[src/rtl/execute_cycle_pkg.sv]
// Shared constants and encodings for the EX stage.
// Optional build macro FWD_FINAL_EN: forward select 11 picks the final write-back buffer.
package execute_cycle_pkg;

  localparam int XLEN = 32;

  typedef enum logic [2:0] {
    ALU_ADD = 3'b000,
    ALU_SUB = 3'b001,
    ALU_AND = 3'b010,
    ALU_OR  = 3'b011,
    ALU_XOR = 3'b100,
    ALU_SLT = 3'b101,
    ALU_SLL = 3'b110,
    ALU_SRL = 3'b111
  } alu_op_e;

  typedef enum logic [1:0] {
    FWD_RF  = 2'b00,
    FWD_WB  = 2'b01,
    FWD_MEM = 2'b10,
    FWD_FIN = 2'b11
  } fwd_sel_e;

endpackage

[src/rtl/execute_cycle_alu.sv]
// Combinational 32-bit ALU for the EX stage; wrap-around arithmetic, carry discarded.
module alu
  import execute_cycle_pkg::*;
(
  input  logic [XLEN-1:0] A,
  input  logic [XLEN-1:0] B,
  input  logic [2:0]      ALUControl,
  output logic [XLEN-1:0] Result,
  output logic            Zero
);

  always_comb begin
    Result = '0;
    case (alu_op_e'(ALUControl))
      ALU_ADD: Result = A + B;
      ALU_SUB: Result = A - B;
      ALU_AND: Result = A & B;
      ALU_OR:  Result = A | B;
      ALU_XOR: Result = A ^ B;
      ALU_SLT: Result = {{(XLEN-1){1'b0}}, ($signed(A) < $signed(B))};
      // Only the low five bits of B count as shift amount.
      ALU_SLL: Result = A << B[4:0];
      ALU_SRL: Result = A >> B[4:0];
      default: Result = '0;
    endcase
  end

  assign Zero = (Result == '0);

endmodule

[src/rtl/execute_cycle.sv]
// EX stage: operand forwarding, ALU, branch target/decision and the EX->MEM register.
// Build macro FWD_FINAL_EN enables forwarding from ResultF on select 11.
module execute_cycle
  import execute_cycle_pkg::*;
(
  input  logic            clk,
  input  logic            rst,
  input  logic            RegWriteE,
  input  logic            ALUSrcE,
  input  logic            MemWriteE,
  input  logic            ResultSrcE,
  input  logic            BranchE,
  input  logic [2:0]      ALUControlE,
  input  logic [XLEN-1:0] RD1_E,
  input  logic [XLEN-1:0] RD2_E,
  input  logic [XLEN-1:0] Imm_Ext_E,
  input  logic [XLEN-1:0] PCE,
  input  logic [XLEN-1:0] PCPlus4E,
  input  logic [4:0]      RD_E,
  input  logic [XLEN-1:0] ResultW,
  input  logic [XLEN-1:0] ResultF,
  input  logic [1:0]      ForwardAE,
  input  logic [1:0]      ForwardBE,
  output logic            PCSrcE,
  output logic [XLEN-1:0] PCTargetE,
  output logic            RegWriteM,
  output logic            MemWriteM,
  output logic            ResultSrcM,
  output logic [4:0]      RD_M,
  output logic [XLEN-1:0] PCPlus4M,
  output logic [XLEN-1:0] WriteDataM,
  output logic [XLEN-1:0] ALU_ResultM
);

  logic [XLEN-1:0] srcAE, srcBFwdE, srcBE, aluResultE;
  logic            zeroE;

  logic            regWrite_q, memWrite_q, resultSrc_q;
  logic [4:0]      rd_q;
  logic [XLEN-1:0] pcPlus4_q, writeData_q, aluResult_q;

`ifndef FWD_FINAL_EN
  logic unused_resultf;
  assign unused_resultf = ^ResultF;
`endif

  // The MEM-stage source is the registered result, so no loop forms through the ALU.
  always_comb begin
    srcAE = RD1_E;
    case (ForwardAE)
      FWD_RF:  srcAE = RD1_E;
      FWD_MEM: srcAE = aluResult_q;
      FWD_WB:  srcAE = ResultW;
`ifdef FWD_FINAL_EN
      FWD_FIN: srcAE = ResultF;
`else
      FWD_FIN: srcAE = RD1_E;
`endif
      default: srcAE = RD1_E;
    endcase
  end

  always_comb begin
    srcBFwdE = RD2_E;
    case (ForwardBE)
      FWD_RF:  srcBFwdE = RD2_E;
      FWD_MEM: srcBFwdE = aluResult_q;
      FWD_WB:  srcBFwdE = ResultW;
`ifdef FWD_FINAL_EN
      FWD_FIN: srcBFwdE = ResultF;
`else
      FWD_FIN: srcBFwdE = RD2_E;
`endif
      default: srcBFwdE = RD2_E;
    endcase
  end

  assign srcBE = ALUSrcE ? Imm_Ext_E : srcBFwdE;

  alu u_alu (
    .A          (srcAE),
    .B          (srcBE),
    .ALUControl (ALUControlE),
    .Result     (aluResultE),
    .Zero       (zeroE)
  );

  assign PCTargetE = PCE + Imm_Ext_E;
  assign PCSrcE    = rst & BranchE & zeroE;

  // Store data is the forwarded B operand, never the immediate.
  always_ff @(posedge clk or negedge rst) begin
    if (!rst) begin
      regWrite_q  <= 1'b0;
      memWrite_q  <= 1'b0;
      resultSrc_q <= 1'b0;
      rd_q        <= '0;
      pcPlus4_q   <= '0;
      writeData_q <= '0;
      aluResult_q <= '0;
    end else begin
      regWrite_q  <= RegWriteE;
      memWrite_q  <= MemWriteE;
      resultSrc_q <= ResultSrcE;
      rd_q        <= RD_E;
      pcPlus4_q   <= PCPlus4E;
      writeData_q <= srcBFwdE;
      aluResult_q <= aluResultE;
    end
  end

  assign RegWriteM   = regWrite_q;
  assign MemWriteM   = memWrite_q;
  assign ResultSrcM  = resultSrc_q;
  assign RD_M        = rd_q;
  assign PCPlus4M    = pcPlus4_q;
  assign WriteDataM  = writeData_q;
  assign ALU_ResultM = aluResult_q;

endmodule

[config.mk]
export PLATFORM = ihp-sg13g2
export DESIGN_NAME = execute_cycle
export DESIGN_NICKNAME = d
export VERILOG_FILES = /design/src/rtl/execute_cycle_pkg.sv /design/src/rtl/execute_cycle_alu.sv /design/src/rtl/execute_cycle.sv
export SDC_FILE = /design/constraint.sdc
export NUM_CORES = 1
export LEC_CHECK = 0
export ABC_AREA = 1
export BUFFER_PORTS_ARGS = -buffer_cell sg13g2_buf_2
export CAP_MARGIN = 20
export CORE_UTILIZATION = 55
export CTS_BUF_LIST = sg13g2_buf_8
export DETAILED_ROUTE_END_ITERATION = 12
export GPL_ROUTABILITY_DRIVEN = 0
export GPL_TIMING_DRIVEN = 0
export PLACE_DENSITY = 0.88
export SLEW_MARGIN = 30
export SYNTH_ARGS = -nofsm -noshare
export SYNTH_HDL_FRONTEND = slang
export SYNTH_SLANG_ARGS = --single-unit
[constraint.sdc]
create_clock -name clk -period 10 [get_ports clk]
set_input_delay 0.5 -clock clk [delete_from_list [all_inputs] [get_ports clk]]
set_output_delay 0.5 -clock clk [all_outputs]
set_load 0.02 [all_outputs]
[ihp-sg13g2_excerpts/config.mk]
# Excerpt of ihp-sg13g2/config.mk
# A value set with ?= is a default, which the design's own settings replace.
export DONT_USE_CELLS += \
sg13g2_lgcp_1 \
sg13g2_sighold \
sg13g2_slgcp_1 \
sg13g2_dfrbp_2
export IO_PLACER_V ?= Metal2
export IO_PLACER_H ?= Metal3
export CORE_MARGIN ?= 17.5
export PLACE_DENSITY ?= 0.65
export MIN_ROUTING_LAYER    ?= Metal2
export MAX_ROUTING_LAYER    ?= Metal5
[ihp-sg13g2_excerpts/tech.lef]
# Excerpt of ihp-sg13g2/lef/sg13g2_tech.lef
LAYER Metal2
  TYPE ROUTING ;
  DIRECTION VERTICAL ;
  PITCH 0.48 ;
  WIDTH 0.20 ;
END Metal2
LAYER Metal3
  TYPE ROUTING ;
  DIRECTION HORIZONTAL ;
  PITCH 0.42 ;
  WIDTH 0.20 ;
END Metal3
LAYER Metal4
  TYPE ROUTING ;
  DIRECTION VERTICAL ;
  PITCH 0.48 ;
  WIDTH 0.20 ;
END Metal4
LAYER Metal5
  TYPE ROUTING ;
  DIRECTION HORIZONTAL ;
  PITCH 0.42 ;
  WIDTH 0.20 ;
END Metal5
# Excerpt of ihp-sg13g2/lef/sg13g2_stdcell.lef
SITE CoreSite
  CLASS CORE ;
  SIZE 0.48 BY 3.78 ;
END CoreSite
[ihp-sg13g2_excerpts/setRC.tcl]
# Excerpt of ihp-sg13g2/setRC.tcl
# kohm/um and pF/um, for estimates until the routed wires are extracted.
set_layer_rc -layer Metal2 -resistance 2.53519E-03 -capacitance 1.69121E-04
set_layer_rc -layer Metal3 -resistance 1.54329E-03 -capacitance 1.82832E-04
set_layer_rc -layer Metal4 -resistance 6.31424E-04 -capacitance 1.66454E-04
set_layer_rc -layer Metal5 -resistance 6.84051E-04 -capacitance 8.57431E-05
set_wire_rc -signal -resistance 2.07259E-03 -capacitance 1.73072E-04
set_wire_rc -clock -resistance 2.48603E-03 -capacitance 1.44812E-04
[ihp-sg13g2_excerpts/cells.lib]
/* Parts of the Liberty data used for synthesis and timing (excerpt, values as in the source).
   Cells: for some kinds of gate, the type with the most total area after synthesis. Some cells of
   the worst setup path after layout are included. Some of that path's arcs have their delay table,
   with only the index points near the path's slews and loads. Everything else is left out. */
/* ihp-sg13g2/lib/sg13g2_stdcell_typ_1p20V_25C.lib */
library (sg13g2_stdcell_typ_1p20V_25C) {
  delay_model : table_lookup;
  capacitive_load_unit (1,pf);
  leakage_power_unit : "1pW";
  time_unit : "1ns";
  voltage_unit : "1V";
  input_threshold_pct_fall : 50;
  input_threshold_pct_rise : 50;
  nom_temperature : 25;
  nom_voltage : 1.2;
  output_threshold_pct_fall : 50;
  output_threshold_pct_rise : 50;
  slew_lower_threshold_pct_fall : 20;
  slew_lower_threshold_pct_rise : 20;
  slew_upper_threshold_pct_fall : 80;
  slew_upper_threshold_pct_rise : 80;
  operating_conditions (sg13g2_stdcell_typ_1p20V_25C) {
    process : 1;
    temperature : 25;
    voltage : 1.2;
  }
  lu_table_template (TIMING_DELAY_7x7ds1) {
    variable_1 : input_net_transition;
    variable_2 : total_output_net_capacitance;
  }
  cell (sg13g2_a21oi_1) {
    area : 9.072;
    cell_leakage_power : 114.477;
    pin (Y) {
      direction : "output";
      function : "!((A1*A2)+B1)";
    }
    pin (A1) {
      direction : "input";
      capacitance : 0.00301392;
      rise_capacitance : 0.00298592;
      fall_capacitance : 0.00304192;
    }
    pin (A2) {
      direction : "input";
      capacitance : 0.00304949;
      rise_capacitance : 0.00309582;
      fall_capacitance : 0.00300316;
    }
    pin (B1) {
      direction : "input";
      capacitance : 0.00287829;
      rise_capacitance : 0.0029488;
      fall_capacitance : 0.00280779;
    }
  }
  cell (sg13g2_buf_1) {
    area : 7.2576;
    pin (X) {
      direction : "output";
      function : "A";
      timing () {
        related_pin : "A";
        timing_sense : positive_unate;
        timing_type : combinational;
        cell_rise (TIMING_DELAY_7x7ds1) {
          index_1 ("0.0186, 0.0966, 0.174, 0.3294, 0.6408");
          index_2 ("0.001, 0.0234, 0.039, 0.0648");
          values ( \
            "0.0497009, 0.115315, 0.158891, 0.230819", \
            "0.0829743, 0.149228, 0.192875, 0.26469", \
            "0.103788, 0.170779, 0.214343, 0.286279", \
            "0.132908, 0.202704, 0.246186, 0.317797", \
            "0.172056, 0.249008, 0.292117, 0.363637" \
          );
        }
      }
    }
    pin (A) {
      direction : "input";
      capacitance : 0.00226339;
      rise_capacitance : 0.00229273;
      fall_capacitance : 0.00223405;
    }
  }
  cell (sg13g2_dfrbpq_1) {
    area : 48.9888;
    cell_leakage_power : 510.516;
    pin (Q) {
      direction : "output";
      function : "IQ";
    }
    pin (CLK) {
      direction : "input";
      capacitance : 0.00276968;
      rise_capacitance : 0.00296935;
      fall_capacitance : 0.00253673;
    }
    pin (D) {
      direction : "input";
      capacitance : 0.00141962;
      rise_capacitance : 0.00140953;
      fall_capacitance : 0.00142972;
    }
    pin (RESET_B) {
      direction : "input";
      capacitance : 0.00508666;
      rise_capacitance : 0.00509659;
      fall_capacitance : 0.00507838;
    }
    ff (IQ,IQN) {
      clear : "RESET_B'";
      clocked_on : "CLK";
      next_state : "D";
    }
  }
  cell (sg13g2_inv_1) {
    area : 5.4432;
    cell_leakage_power : 63.0032;
    pin (Y) {
      direction : "output";
      function : "!(A)";
    }
    pin (A) {
      direction : "input";
      capacitance : 0.00286745;
      rise_capacitance : 0.0029192;
      fall_capacitance : 0.00281571;
    }
  }
  cell (sg13g2_nand2_1) {
    area : 7.2576;
    cell_leakage_power : 81.2456;
    pin (Y) {
      direction : "output";
      function : "!(A*B)";
    }
    pin (A) {
      direction : "input";
      capacitance : 0.00288593;
      rise_capacitance : 0.00292764;
      fall_capacitance : 0.00284422;
    }
    pin (B) {
      direction : "input";
      capacitance : 0.00297812;
      rise_capacitance : 0.00309603;
      fall_capacitance : 0.0028602;
    }
  }
  cell (sg13g2_nand2_2) {
    area : 10.8864;
    pin (Y) {
      direction : "output";
      function : "!(A*B)";
      timing () {
        related_pin : "B";
        timing_sense : negative_unate;
        timing_type : combinational;
        cell_rise (TIMING_DELAY_7x7ds1) {
          index_1 ("0.0186, 0.0966");
          index_2 ("0.001, 0.0468");
          values ( \
            "0.0246127, 0.0903247", \
            "0.0487727, 0.133504" \
          );
        }
      }
    }
    pin (A) {
      direction : "input";
      capacitance : 0.00559162;
      rise_capacitance : 0.00568422;
      fall_capacitance : 0.00549903;
    }
    pin (B) {
      direction : "input";
      capacitance : 0.00571313;
      rise_capacitance : 0.00595231;
      fall_capacitance : 0.00547395;
    }
  }
  cell (sg13g2_nand3_1) {
    area : 9.072;
    pin (Y) {
      direction : "output";
      function : "!(A*B*C)";
      timing () {
        related_pin : "A";
        timing_sense : negative_unate;
        timing_type : combinational;
        cell_fall (TIMING_DELAY_7x7ds1) {
          index_1 ("0.0186, 0.0966");
          index_2 ("0.001, 0.0234");
          values ( \
            "0.0439296, 0.180243", \
            "0.0694206, 0.217081" \
          );
        }
      }
    }
    pin (A) {
      direction : "input";
      capacitance : 0.00287977;
      rise_capacitance : 0.00291574;
      fall_capacitance : 0.0028438;
    }
    pin (B) {
      direction : "input";
      capacitance : 0.00300949;
      rise_capacitance : 0.00311491;
      fall_capacitance : 0.00290407;
    }
    pin (C) {
      direction : "input";
      capacitance : 0.00297917;
      rise_capacitance : 0.00310025;
      fall_capacitance : 0.00285809;
    }
  }
  cell (sg13g2_nor2_1) {
    area : 7.2576;
    pin (Y) {
      direction : "output";
      function : "!(A+B)";
      timing () {
        related_pin : "A";
        timing_sense : negative_unate;
        timing_type : combinational;
        cell_rise (TIMING_DELAY_7x7ds1) {
          index_1 ("0.0186, 0.0966, 0.174");
          index_2 ("0.001, 0.0234");
          values ( \
            "0.0419479, 0.172917", \
            "0.0656106, 0.20404", \
            "0.078468, 0.231196" \
          );
        }
      }
      timing () {
        related_pin : "B";
        timing_sense : negative_unate;
        timing_type : combinational;
        cell_rise (TIMING_DELAY_7x7ds1) {
          index_1 ("0.0186, 0.0966, 0.174");
          index_2 ("0.001, 0.0234");
          values ( \
            "0.0354437, 0.167884", \
            "0.0583183, 0.203188", \
            "0.0706742, 0.236449" \
          );
        }
      }
    }
    pin (A) {
      direction : "input";
      capacitance : 0.00304068;
      rise_capacitance : 0.00301218;
      fall_capacitance : 0.00306918;
    }
    pin (B) {
      direction : "input";
      capacitance : 0.00291906;
      rise_capacitance : 0.00299277;
      fall_capacitance : 0.00284534;
    }
  }
  cell (sg13g2_o21ai_1) {
    area : 9.072;
    cell_leakage_power : 126.64;
    pin (Y) {
      direction : "output";
      function : "!((A1+A2)*B1)";
      timing () {
        related_pin : "A1";
        timing_sense : negative_unate;
        timing_type : combinational;
        cell_fall (TIMING_DELAY_7x7ds1) {
          index_1 ("0.174, 0.3294");
          index_2 ("0.001, 0.0234");
          values ( \
            "0.089886, 0.206298", \
            "0.11147, 0.254549" \
          );
        }
      }
    }
    pin (A1) {
      direction : "input";
      capacitance : 0.00337155;
      rise_capacitance : 0.00346418;
      fall_capacitance : 0.00327892;
    }
    pin (A2) {
      direction : "input";
      capacitance : 0.0033406;
      rise_capacitance : 0.00352754;
      fall_capacitance : 0.00315366;
    }
    pin (B1) {
      direction : "input";
      capacitance : 0.00320963;
      rise_capacitance : 0.00329962;
      fall_capacitance : 0.00311964;
    }
  }
}
Word-level counts from Yosys, hierarchy flattened
Cells that the tools add are included.

Register bits: 104. Output and inout port bits: 137. Word-level logic and storage cells: 41.

Add/subtract/negate cells: 3. Multiplexer cells: 4. Shift operators: 2. Equal/unequal tests: 13. Bitwise gates (word level): 5. Magnitude comparators: 1. Reductions and logical operators: 6.

Operators by type and width (number): $pmux 32 s8 (1); $pmux 32 s3 (2); $add 32x32->32 (2); $and 32x32->32 (1); $logic_not 32->1 (1); $lt 32x32->1 (1); $mux 32 (1); $or 32x32->32 (1); $shl 32x5->32 (1); $shr 32x5->32 (1); $sub 32x32->32 (1); $xor 32x32->32 (1); $eq 3x3->1 const B (4); $eq 2x2->1 const B (4); $eq 3x2->1 const B (2); $eq 2x1->1 const B (2); $logic_not 2->1 (2); $reduce_or 2->1 (2); $eq 3x1->1 const B (1); $logic_not 3->1 (1); $and 1x1->1 (2).

Longest topological paths before layout
Depth after elaboration: 8. Depth in mapped cells: 54.

Cells and area by module
A second synthesis with hierarchy kept.

Cell total of the unflattened synthesis: 2269. Area total of the unflattened synthesis: 23341.0 um^2.

Modules (own cells, without submodules): alu (times used 1, cells each 1572, area each 13182.8 um^2); execute_cycle (times used 1, cells each 697, area each 10158.2 um^2).

Worst setup path after synthesis
OpenSTA, ideal clock, no wires.

Kind: in2out. Start: input port ForwardBE[0]. End: output port PCSrcE. Arrival: 3.524 ns. Stages: 42. Path slack: 5.976 ns. Required time: 9.500 ns. Path buffers: 1. Cell sequence: xnor2_1 nand2_2 nand3_1 nand2_2 buf_8 nor2_2 a21oi_2 a21oi_2 nand2_2 nand3_1 nand3_1 nand2_2 nand2_2 nand2_2 nand2_2 nand2_2 nand3_1 nand2_2 (+6 left out) nand3_1 nand2_2 nand3_1 nand2_2 nand3_1 nand2_2 nand3_1 nand2_2 nand3_1 nand2_2 nand3_1 nand2_2 nand3_1 nand2_1 nor2_1 nor2b_2 nor2b_2 nor2b_2.

Longest elaborated chain between the ends: 8.

RTL lines: start, declared (line execute_cycle.sv:23) `input logic [1:0] ForwardBE,`; $eq 2x2->1 or $logic_not 2->1 (tied branches) (line execute_cycle.sv:65) `case (ForwardBE)`; $reduce_or 2->1 (no source line); $pmux 32 s3 * (line execute_cycle.sv:65); $mux 32 * (line execute_cycle.sv:78) `assign srcBE = ALUSrcE ? Imm_Ext_E : srcBFwdE;`; $sub 32x32->32 (tied with other cells) (line execute_cycle_alu.sv:16) `ALU_SUB: Result = A - B;`; $pmux 32 s8 * (line execute_cycle_alu.sv:14) `case (alu_op_e'(ALUControl))`; $logic_not 32->1 * (line execute_cycle_alu.sv:28) `assign Zero = (Result == '0);`; $and 1x1->1 * (line execute_cycle.sv:89) `assign PCSrcE = rst & BranchE & zeroE;`; end, declared (line execute_cycle.sv:24) `output logic PCSrcE,`.

Every way passes the cells marked *; elsewhere a longest branch is shown, timed or not.

Worst setup path in the final report
Start: input port ALUSrcE. End: output port PCSrcE.

Longest elaborated chain between the ends: 5.

RTL lines: start, declared (line execute_cycle.sv:9) `input logic ALUSrcE,`; $mux 32 * (line execute_cycle.sv:78); $sub 32x32->32 (tied with other cells) (line execute_cycle_alu.sv:16); $pmux 32 s8 * (line execute_cycle_alu.sv:14); named net aluResultE[4] (line execute_cycle.sv:35) `logic [XLEN-1:0] srcAE, srcBFwdE, srcBE, aluResultE;`; $logic_not 32->1 * (line execute_cycle_alu.sv:28); $and 1x1->1 * (line execute_cycle.sv:89).

Mark *: on every way through the listed nets, which the timed path passes. The rest lies on a longest branch.

Use of the excerpt's cells after synthesis
Cells by type: dfrbpq_1 (number 104, total area 5094.8 um^2); nand2_1 (number 455, total area 3302.2 um^2); nand3_1 (number 200, total area 1814.4 um^2); o21ai_1 (number 192, total area 1741.8 um^2); a21oi_1 (number 177, total area 1605.7 um^2); inv_1 (number 254, total area 1382.6 um^2); nor2_1 (number 181, total area 1313.6 um^2); buf_1 (number 117, total area 849.1 um^2); nand2_2 (number 74, total area 805.6 um^2); types not in the excerpt (25) (number 368, total area 4035.3 um^2); all cells (number 2122, total area 21945.3 um^2).

Worst setup path after layout, arc by arc
Loads are pin plus wire capacitance. Wire resistance can move a delay away from a plain table lookup.

Kind: in2out. Arrival at the input port: 0.5000 ns.

Arcs: buf_1 (timing arc A -> X, transitions rise -> rise, input wire delay 0.0001 ns, input transition 0.0002 ns, load 0.0142 pF, cell delay 0.0803 ns, output arrival 0.5804 ns); buf_2 (timing arc A -> X, transitions rise -> rise, input wire delay 0.0002 ns, input transition 0.0653 ns, load 0.0352 pF, cell delay 0.1306 ns, output arrival 0.7112 ns); buf_1 (timing arc A -> X, transitions rise -> rise, input wire delay 0.0006 ns, input transition 0.0814 ns, load 0.0531 pF, cell delay 0.2248 ns, output arrival 0.9365 ns); nand2b_1 (timing arc B -> Y, transitions rise -> fall, input wire delay 0.0003 ns, input transition 0.2209 ns, load 0.0104 pF, cell delay 0.1367 ns, output arrival 1.0735 ns); nand2_2 (timing arc B -> Y, transitions fall -> rise, input wire delay 0.0001 ns, input transition 0.0935 ns, load 0.0094 pF, cell delay 0.0632 ns, output arrival 1.1367 ns); buf_8 (timing arc A -> X, transitions rise -> rise, input wire delay 0.0000 ns, input transition 0.0459 ns, load 0.0274 pF, cell delay 0.0794 ns, output arrival 1.2161 ns); buf_1 (timing arc A -> X, transitions rise -> rise, input wire delay 0.0008 ns, input transition 0.0276 ns, load 0.0321 pF, cell delay 0.1431 ns, output arrival 1.3600 ns); buf_2 (timing arc A -> X, transitions rise -> rise, input wire delay 0.0006 ns, input transition 0.1363 ns, load 0.0245 pF, cell delay 0.1425 ns, output arrival 1.5030 ns); buf_1 (timing arc A -> X, transitions rise -> rise, input wire delay 0.0002 ns, input transition 0.0624 ns, load 0.0472 pF, cell delay 0.2002 ns, output arrival 1.7034 ns); buf_1 (timing arc A -> X, transitions rise -> rise, input wire delay 0.0003 ns, input transition 0.1970 ns, load 0.0309 pF, cell delay 0.1959 ns, output arrival 1.8997 ns); buf_1 (timing arc A -> X, transitions rise -> rise, input wire delay 0.0005 ns, input transition 0.1325 ns, load 0.0500 pF, cell delay 0.2333 ns, output arrival 2.1335 ns); o21ai_1 (timing arc A1 -> Y, transitions rise -> fall, input wire delay 0.0006 ns, input transition 0.2085 ns, load 0.0118 pF, cell delay 0.1533 ns, output arrival 2.2874 ns); (+18 left out); nor2_1 (timing arc A -> Y, transitions fall -> rise, input wire delay 0.0001 ns, input transition 0.1457 ns, load 0.0051 pF, cell delay 0.1009 ns, output arrival 4.1904 ns); nand2b_1 (timing arc B -> Y, transitions rise -> fall, input wire delay 0.0000 ns, input transition 0.0716 ns, load 0.0066 pF, cell delay 0.0796 ns, output arrival 4.2700 ns); nor2_1 (timing arc A -> Y, transitions fall -> rise, input wire delay 0.0001 ns, input transition 0.0552 ns, load 0.0048 pF, cell delay 0.0760 ns, output arrival 4.3461 ns); nand2_1 (timing arc A -> Y, transitions rise -> fall, input wire delay 0.0000 ns, input transition 0.0643 ns, load 0.0040 pF, cell delay 0.0576 ns, output arrival 4.4037 ns); nor2_1 (timing arc B -> Y, transitions fall -> rise, input wire delay 0.0000 ns, input transition 0.0422 ns, load 0.0058 pF, cell delay 0.0716 ns, output arrival 4.4754 ns); nand2_1 (timing arc A -> Y, transitions rise -> fall, input wire delay 0.0001 ns, input transition 0.0695 ns, load 0.0039 pF, cell delay 0.0588 ns, output arrival 4.5342 ns); nor2_1 (timing arc B -> Y, transitions fall -> rise, input wire delay 0.0000 ns, input transition 0.0426 ns, load 0.0041 pF, cell delay 0.0615 ns, output arrival 4.5958 ns); nand3_1 (timing arc A -> Y, transitions rise -> fall, input wire delay 0.0000 ns, input transition 0.0552 ns, load 0.0102 pF, cell delay 0.1139 ns, output arrival 4.7098 ns); nor3_1 (timing arc C -> Y, transitions fall -> rise, input wire delay 0.0002 ns, input transition 0.1112 ns, load 0.0041 pF, cell delay 0.1115 ns, output arrival 4.8214 ns); nand3_1 (timing arc B -> Y, transitions rise -> fall, input wire delay 0.0000 ns, input transition 0.1013 ns, load 0.0064 pF, cell delay 0.1149 ns, output arrival 4.9364 ns); nor2b_2 (timing arc A -> Y, transitions fall -> rise, input wire delay 0.0001 ns, input transition 0.1101 ns, load 0.0074 pF, cell delay 0.0747 ns, output arrival 5.0111 ns); buf_2 (timing arc A -> X, transitions rise -> rise, input wire delay 0.0001 ns, input transition 0.0626 ns, load 0.0242 pF, cell delay 0.1128 ns, output arrival 5.1241 ns).

Arrival: 5.1244 ns. Required time: 9.5000 ns. Path slack: 4.3756 ns.

==> qor.yml <==
drv_cap: 0
synth_warnings: 1
synth_cell_type_count: 34
finalCritPeriodShare_pct: 56.2
synth.net_count: 2365
clkLatencyLatePin_ps: 240
grt_pass1_wl_um: 107000
die_area_um2: 55100
route.vias.total: 16600
firstDrtPassIters: 5
hpwl_um: 62800
final_max_slew_viol_count: 0
clk_pin_slew_ps: 40
cts_resized: 0
max_freq_mhz: 178
grt_max_degree: 17
fin_nets: 2837
hold_path.class: "in -> reg"
syn2layout_area_growth_pct: 19.8
power_switching_uw: 599
cts_buffers: 17
slowest_stage: "buf_1"
die_x_um: 235
synthSimpleGateAreaFrac_pct: 42.7
core_area_um2: 39200
netSwitchingFraction_pct: 37.6
diodes: 0
wl_per_cell_um: 27.9
initial_utilization_pct: 56.1
slew_headroom_pct: 85.7
status: "finished with violations"
viasPerCell: 6.38
drtIter0Drc: 1588
p_per_area_nw_per_um2: 60.6
rsz0062_at_grt: "false"
totalWireLength_um: 72500
drv_fanout: 1
track_usage_pct: 16.7
end_kind: "output port"
die_h_um: 235
arrival_ps: 5120
ys_ff_latch: 104
ir_drop_uv: 2100
critPathMostFrequentCell: "nor2_1"
failed_checks: "fanout limit"
cts_hold_buf: 0
critical-path-top-delay-family: "simple AND/OR/NAND/NOR gates"
worstPathRequired_ps: 9500
drcViolationCount: 0
ys_seq_area_share_pct: 23.2
power_frac_comb_pct: 45.1
worst_pin_slew_ps: 360
clockBufferDepth: 2
synth-main-ff-cell: "dfrbpq_1"
avgSynthCellArea_um2: 10.3
pwr-share-clk_pct: 15.0
drive_above_1_share_pct: 18.3
period_needed_ps: 5620
path_max_fanout: 8
fin_worst_skew_ps: 10.1
finalSetupTns_ps: 0
synth_xor_area_share_pct: 2.12
rows: 52
io_pins: 380
cts_sinks: 104
finalHoldViolations: 0
syn_inst: 2122
grt_pass1_vias: 15200
dr_wl_metal3_um: 31700
setup_viol: 0
start_kind: "input port"
internal-power_uw: 993
route.metal4.wl_um: 7600
cts_setup_buffers: 0
syn-cell-area_um2: 21900
synth_comb_area_leader: "simple AND/OR/NAND/NOR gates"
place.port_buffers: 343
synth-compound-area-share_pct: 19.5
grt.overflow.total: 0
p_leak_nw: 941
crit_buf_inv: 10
power_frac_seq_pct: 39.9
synth_mux_area_share_pct: 0.661
slowest_delay_ps: 230
wl_metal2_um: 32500
antenna_left: 0
critPathKind: "in -> out"
cts_tree: "built"
cts_root_buf: "buf_8"
htreeDepth: 4
antenna_found_initial: 0
utilization_pct: 67.2
nWellTaps: 0
[layer usage]
layer	part of all wire, %	vias up	GRT usage, %
Metal1	-	7884	-
Metal2	45	7458	39.9
Metal3	44	1166	26.4
Metal4	10	70	1.64
Metal5	1.0	-	0.253
[path summary, 6_finish.rpt]
check                            endpoint  cells after the start  slack [ps]             from
setup reg to reg           ALU_ResultM[0]                     49        6210   ALU_ResultM[1]
hold / removal                PCPlus4M[9]                      1         350      PCPlus4E[9]
hold reg to reg            WriteDataM[14]                      2         390  ALU_ResultM[14]
min in group asynchronous  WriteDataM[12]                      2         660              rst
setup / recovery                   PCSrcE                     42        4380          ALUSrcE
max in group asynchronous    PCPlus4M[29]                      6        8400              rst
[area by class of cell]
| type | instances | area, µm² |
|---|---|---|
| Multi-Input combinational cell | 1617 | 14300 |
| Fill cell | 2147 | 12900 |
| Sequential cell | 104 | 5090 |
| Timing Repair Buffer | 453 | 3910 |
| Inverter | 261 | 1440 |
| Buffer | 140 | 1130 |
| Clock buffer | 17 | 401 |
| Clock inverter | 8 | 43.5 |
[layout by cell type, fill, tap and decap left out, drive strengths merged, types with 11 or more instances in the layout]
cell,synthesis,final
buf,140,610
nand2,529,529
inv,261,269
nand3,200,200
o21ai,192,192
nor2,186,186
a21oi,179,179
dfrbpq,104,104
nor2b,68,68
nand2b,61,61
a22oi,45,45
and2,34,34
xnor2,24,24
a221oi,23,23
nor3,15,15
nand4,12,12
and3,11,11
[cells in the mapped netlist, types with 23 or more instances]
master / number / share of area, %
a221oi_1: 23 / 1.5
xnor2_1: 24 / 1.6
nand2_2: 74 / 3.7
nand2b_1: 60 / 2.5
dfrbpq_1: 104 / 23
a22oi_1: 45 / 2.2
nor2_1: 181 / 6.0
inv_1: 254 / 6.3
nand2_1: 455 / 15
nand3_1: 200 / 8.3
buf_1: 117 / 3.9
nor2b_1: 64 / 2.6
a21oi_1: 177 / 7.3
o21ai_1: 192 / 7.9
and2_1: 34 / 1.4
[cells by family after synthesis]
group,Yosys count
simple gates,1131
compound gates,446
buf+inv,401
flops,104
xor+xnor,32
mux,8
[power groups by stage]
| stage | registers [mW] | logic (mW) | clock network, mW |
|---|---|---|---|
| finish | 0.636 | 0.719 | 0.238 |
| global route | 0.639 | 0.772 | 0.255 |
| CTS | 0.636 | 0.697 | 0.240 |
| detailed placement | 0.641 | 0.693 | 0 |
| global placement | 0.641 | 0.655 | 0 |
| floorplan | 0.669 | 0.419 | 0 |
[state kept, by name (all words and copies together) (netlist names)]
name and count:
RegWriteM 1, RD_M 5, PCPlus4M 32, ResultSrcM 1, MemWriteM 1, ALU_ResultM 32
WriteDataM 32
[worst reg2reg max path: cells and delay by family, from the launching register on]
family | cells | stage delay, ps
simple gates | 45 | 2900
compound gates | 3 | 460
buf+inv | 1 | 70
flops | 1 | 190
[through the flow]
step | power [mW] | cells | setup slack, ps | instance area [µm²] | hold WS (ps)
finish | 1.59 | 2600 | 4380 | 26300 | 348
CTS | 1.57 | 2600 | 4450 | 26300 | 320
global route | 1.67 | 2600 | 3920 | 26300 | 312
floorplan | 1.09 | 2122 | 5980 | 21900 | 404
detailed placement | 1.33 | 2575 | 4460 | 25900 | 371
global placement | 1.30 | 2465 | 4880 | 25100 | 359
Power figures use the tool's default switching activity.
